## src/rtl/serial_sub_ctrl.sv

```systemverilog
// Bit-serial subtractor: computes a - b - bin LSB first through one full-subtractor cell.
// Optional signed-overflow flag is enabled with `define SUB_OVF_EN.
module serial_sub_ctrl #(
  parameter int WIDTH = 8
) (
  input  logic             clk,
  input  logic             rst_n,
  input  logic             start,
  input  logic [WIDTH-1:0] a,
  input  logic [WIDTH-1:0] b,
  input  logic             bin,
  output logic             busy,
  output logic             done,
  output logic [WIDTH-1:0] diff,
  output logic             bout,
  output logic             ovf
);

  localparam int CNT_W = (WIDTH > 1) ? $clog2(WIDTH) : 1;

  typedef enum logic [1:0] {IDLE, SHIFT, DONE} state_e;

  state_e           state_q, state_d;
  logic [WIDTH-1:0] a_sr_q, a_sr_d;
  logic [WIDTH-1:0] b_sr_q, b_sr_d;
  logic [WIDTH-1:0] diff_q, diff_d;
  logic [CNT_W-1:0] cnt_q, cnt_d;
  logic             br_q, br_d;
  logic             bout_q, bout_d;
  logic             busy_q, busy_d;
  logic             done_q, done_d;

  logic cell_a, cell_b, cell_diff, cell_bout, last;

  assign cell_a    = a_sr_q[0];
  assign cell_b    = b_sr_q[0];
  assign cell_diff = cell_a ^ cell_b ^ br_q;
  assign cell_bout = (~cell_a & cell_b) | (~cell_a & br_q) | (cell_b & br_q);
  assign last      = (cnt_q == CNT_W'(WIDTH - 1));

  // NOTE: every _d starts as its _q (done as 0) so no path through the case leaves a latch.
  always_comb begin
    state_d = state_q;
    a_sr_d  = a_sr_q;
    b_sr_d  = b_sr_q;
    diff_d  = diff_q;
    cnt_d   = cnt_q;
    br_d    = br_q;
    bout_d  = bout_q;
    busy_d  = busy_q;
    done_d  = 1'b0;
    case (state_q)
      IDLE: begin
        if (start) begin
          a_sr_d  = a;
          b_sr_d  = b;
          br_d    = bin;
          cnt_d   = '0;
          diff_d  = '0;
          bout_d  = 1'b0;
          busy_d  = 1'b1;
          state_d = SHIFT;
        end
      end
      SHIFT: begin
        a_sr_d = {1'b0, a_sr_q[WIDTH-1:1]};
        b_sr_d = {1'b0, b_sr_q[WIDTH-1:1]};
        diff_d = {cell_diff, diff_q[WIDTH-1:1]};
        br_d   = cell_bout;
        if (last) begin
          // Counter parks at WIDTH-1 instead of wrapping.
          state_d = DONE;
          busy_d  = 1'b0;
          done_d  = 1'b1;
          bout_d  = cell_bout;
        end else begin
          cnt_d = cnt_q + 1'b1;
        end
      end
      DONE:    state_d = IDLE;
      default: state_d = IDLE;
    endcase
  end

  // NOTE: sequential state uses non-blocking assignments so all flops update together.
  always_ff @(posedge clk or negedge rst_n) begin
    if (!rst_n) begin
      state_q <= IDLE;
      a_sr_q  <= '0;
      b_sr_q  <= '0;
      diff_q  <= '0;
      cnt_q   <= '0;
      br_q    <= 1'b0;
      bout_q  <= 1'b0;
      busy_q  <= 1'b0;
      done_q  <= 1'b0;
    end else begin
      state_q <= state_d;
      a_sr_q  <= a_sr_d;
      b_sr_q  <= b_sr_d;
      diff_q  <= diff_d;
      cnt_q   <= cnt_d;
      br_q    <= br_d;
      bout_q  <= bout_d;
      busy_q  <= busy_d;
      done_q  <= done_d;
    end
  end

`ifdef SUB_OVF_EN
  logic ovf_q, ovf_d;

  // The final cell sees the operand MSBs, so no separate capture flops are needed.
  always_comb begin
    ovf_d = ovf_q;
    if (state_q == IDLE && start) begin
      ovf_d = 1'b0;
    end else if (state_q == SHIFT && last) begin
      ovf_d = (cell_a != cell_b) && (cell_diff != cell_a);
    end
  end

  always_ff @(posedge clk or negedge rst_n) begin
    if (!rst_n) ovf_q <= 1'b0;
    else        ovf_q <= ovf_d;
  end

  assign ovf = ovf_q;
`else
  assign ovf = 1'b0;
`endif

  assign busy = busy_q;
  assign done = done_q;
  assign diff = diff_q;
  assign bout = bout_q;

endmodule

```

## config.mk

```make
export PLATFORM = asap7
export DESIGN_NAME = serial_sub_ctrl
export DESIGN_NICKNAME = d
export VERILOG_FILES = /design/src/rtl/serial_sub_ctrl.sv
export SDC_FILE = /design/constraint.sdc
export NUM_CORES = 1
export LEC_CHECK = 0
export BUFFER_PORTS_ARGS = -buffer_cell BUFx2_ASAP7_75t_R
export CORE_MARGIN = 0.5
export CORE_UTILIZATION = 51
export CORNER = WC
export DETAILED_ROUTE_END_ITERATION = 12
export GPL_ROUTABILITY_DRIVEN = 0
export GPL_TIMING_DRIVEN = 1
export PLACE_DENSITY = 0.77
export SYNTH_ARGS = -nofsm -noshare
export SYNTH_HDL_FRONTEND = slang
export SYNTH_SLANG_ARGS = --single-unit
```

## constraint.sdc

```tcl
# times in ps, capacitances in fF
create_clock -name clk -period 318 [get_ports clk]
set_input_delay 31.8 -clock clk [delete_from_list [all_inputs] [get_ports clk]]
set_output_delay 31.8 -clock clk [all_outputs]
set_load 2 [all_outputs]
```

==> flow_metrics.tcl <==
set metrics [dict create \
    core_area_um2 46.3 \
    synth.distinct_cells 24 \
    antenna_cells 0 \
    relSlewSlack 0.296 \
    initial_core_util 0.528 \
    synth.top_cell.area_share 0.512 \
    rsz0062_at_grt "true" \
    crit_path_start_kind "flop" \
    crit_arrival_ps 390 \
    ys_top_cells_by_count "33 x DFFASRHQNx1, 33 x INVx1, 18 x BUFx2" \
    synth.area.top_cells "DFFASRHQNx1 51%, AOI22x1 8.4%, AO32x1 6.2%" \
    timing.rr.start "state_q[0]" \
    grt_start_max_net_pins 34 \
    clkLatencyLatePin_ps 74 \
    yosys.area.top_type "DFFASRHQNx1" \
    ys_async_sr_fraction 1.00 \
    drc_errors 0 \
    grt_pass1_vias 1510 \
    max_slew.worst_pin.slew_ps 225 \
    failed_checks "negative setup slack" \
    finalSetupViolCount 11 \
    syn_inst 170 \
    hold_start "start" \
    clock_sink_count 33 \
    dp_hpwl_um 281 \
    grt_pass1_wl_um 631 \
    synthesis.area_um2 24.4 \
    fp.dieArea_um2 62.7 \
    cts-root-buf "BUFx2" \
    drt_iter0_drc 42 \
    place_ws_ps -20.0 \
    status "finished with violations" \
    finalHoldViolCount 0 \
    r2r_cells 4 \
    layout_min_cycle_time_ps 322 \
    rows 25 \
    dp.cells 272 \
    post-route-period-util 1.01 \
    fmax_mhz 3110 \
    first_pass_iters 4 \
    cp.required_ps 387 \
    yosysSeqAreaShare 0.512 \
    wirelength_um 415 \
    final_max_slew_viol_count 0 \
    io_pins 32 \
    area_delta_synth_final_pct 24.1 \
    holdPathStages 2 \
    worstSetupStartpoint "state_q[0]" \
    fin_hold_ws_ps 8.21 \
    clk_path_buf_depth 2 \
    cts_tree "done" \
    fin_cells 286 \
    postRouteAntennaNets 0 \
    htree_levels 2 \
    wire_per_inst_um 1.45 \
    io_buffers 30 \
    grt_usage 0.0844 \
    ys.flop_type "DFFASRHQNx1" \
    path_clk_slew_ps 46 \
    worstPathMaxFanout 6 \
    p_total_w 0.000498 \
    cap_violations 0 \
    die_h_um 7.92 \
    leakage_nw 273 \
    via_count 1720 \
    clock-skew-final_ps 7.85 \
    yosys_warnings 1 \
    avgSynthCellArea_um2 0.144 \
    setup_tns_ps -18.5 \
    critPathKind "flop to flop" \
    pwr_density_cell_nw_per_um2 16400 \
    ys_seq_elements 33 \
    drt-vias-per-instance 6.01 \
    layout.nets 257 \
    numCtsBuffers 5 \
    ir_worst_vdd_uv 3850 \
    hold_path.class "primary input to flop" \
    grt.overflow.total 0 \
    drive_gt1_frac 0.288 \
    die_w_um 7.92 \
    end_kind "flop" \
    setup_ws_ps -3.61 \
]
[sequential cells by signal (all words and copies together), names as in the netlist]
| name | count |
|---|---|
| done | 1 |
| a_sr_q | 8 |
| busy | 1 |
| diff | 8 |
| b_sr_q | 8 |
| br_q | 1 |
| cnt_q | 3 |
| state_q | 2 |
| bout | 1 |
[worst paths after layout]
kind | slack [ps] | endpoint
min | 8 | busy
max in group asynchronous | 246 | b_sr_q[6]
max | -4 | busy
min in group asynchronous | 15 | cnt_q[0]
max reg2reg | -4 | busy
min reg2reg | 81 | a_sr_q[3]
[where the power goes]
part,switching [W],internal (W),total [W]
Clock,0.0000289,0.0000229,0.0000517
Combinational,0.000128,0.000132,0.000260
Sequential,0.0000278,0.000159,0.000187
[layout by cell type (no fill, tap or decap), drive strengths merged, types with 2 or more instances in the layout]
cell	count
OR3	3
AOI22	14
AO21	14
NAND2	5
OA21	5
BUF	57
INV	34
NOR2	2
TIEHI	33
AND3	14
OAI21	2
AO32	13
DFFASRHQN	33
[metrics by stage]
step                utilization  cell area (um2)
floorplan                     -             25.9
global placement          0.618             28.6
detailed placement        0.618             28.6
CTS                       0.637             29.5
global route              0.654             30.3
finish                    0.654             30.3
[area by class of cell]
type                            instances  area, um2
Inverter                               34       1.50
Sequential cell                        33       12.5
Tap cell                               50       1.46
Fill cell                             263       16.0
Timing Repair Buffer                   51       4.24
Tie cell                               34       1.49
Multi-Input combinational cell         78       8.53
Clock buffer                            6      0.569
[per-layer routing]
layer | track usage | wire length [um] | share of wire | up-vias
M1 | - | - | - | 659
M3 | 0.165 | 203 | 0.49 | 77
M5 | 0.0306 | 14 | 0.034 | 0
M2 | 0.188 | 164 | 0.40 | 961
M4 | 0.0320 | 33 | 0.080 | 23
M7 | 0 | 0 | 0 | -
M6 | 0 | 0 | 0 | 0
[critical path: stages (launching register included)]
cell and delay, ps:
DFFASRHQNx1 127, BUFx6f 48, BUFx2 32, OR3x1 54, AO32x1 52
[kinds of logic after synthesis]
family | share of synthesized area
other cells | 0.00358
xor+xnor | 0.0131
compound gates | 0.227
flops | 0.512
simple gates | 0.0967
buf+inv | 0.141
fa+ha+maj | 0.00537
[what timing repair did]
action | in CTS | in global routing
hold buffers | 3 | 0
hold endpoints to repair | 35 | 0
endpoints found under the setup margin | 14 | 21
cloned | 0 | 1
pin swaps | 0 | 4
gates resized for setup | 3 | 7
setup buffers | 0 | 4
(Power assumes the default switching activity.)
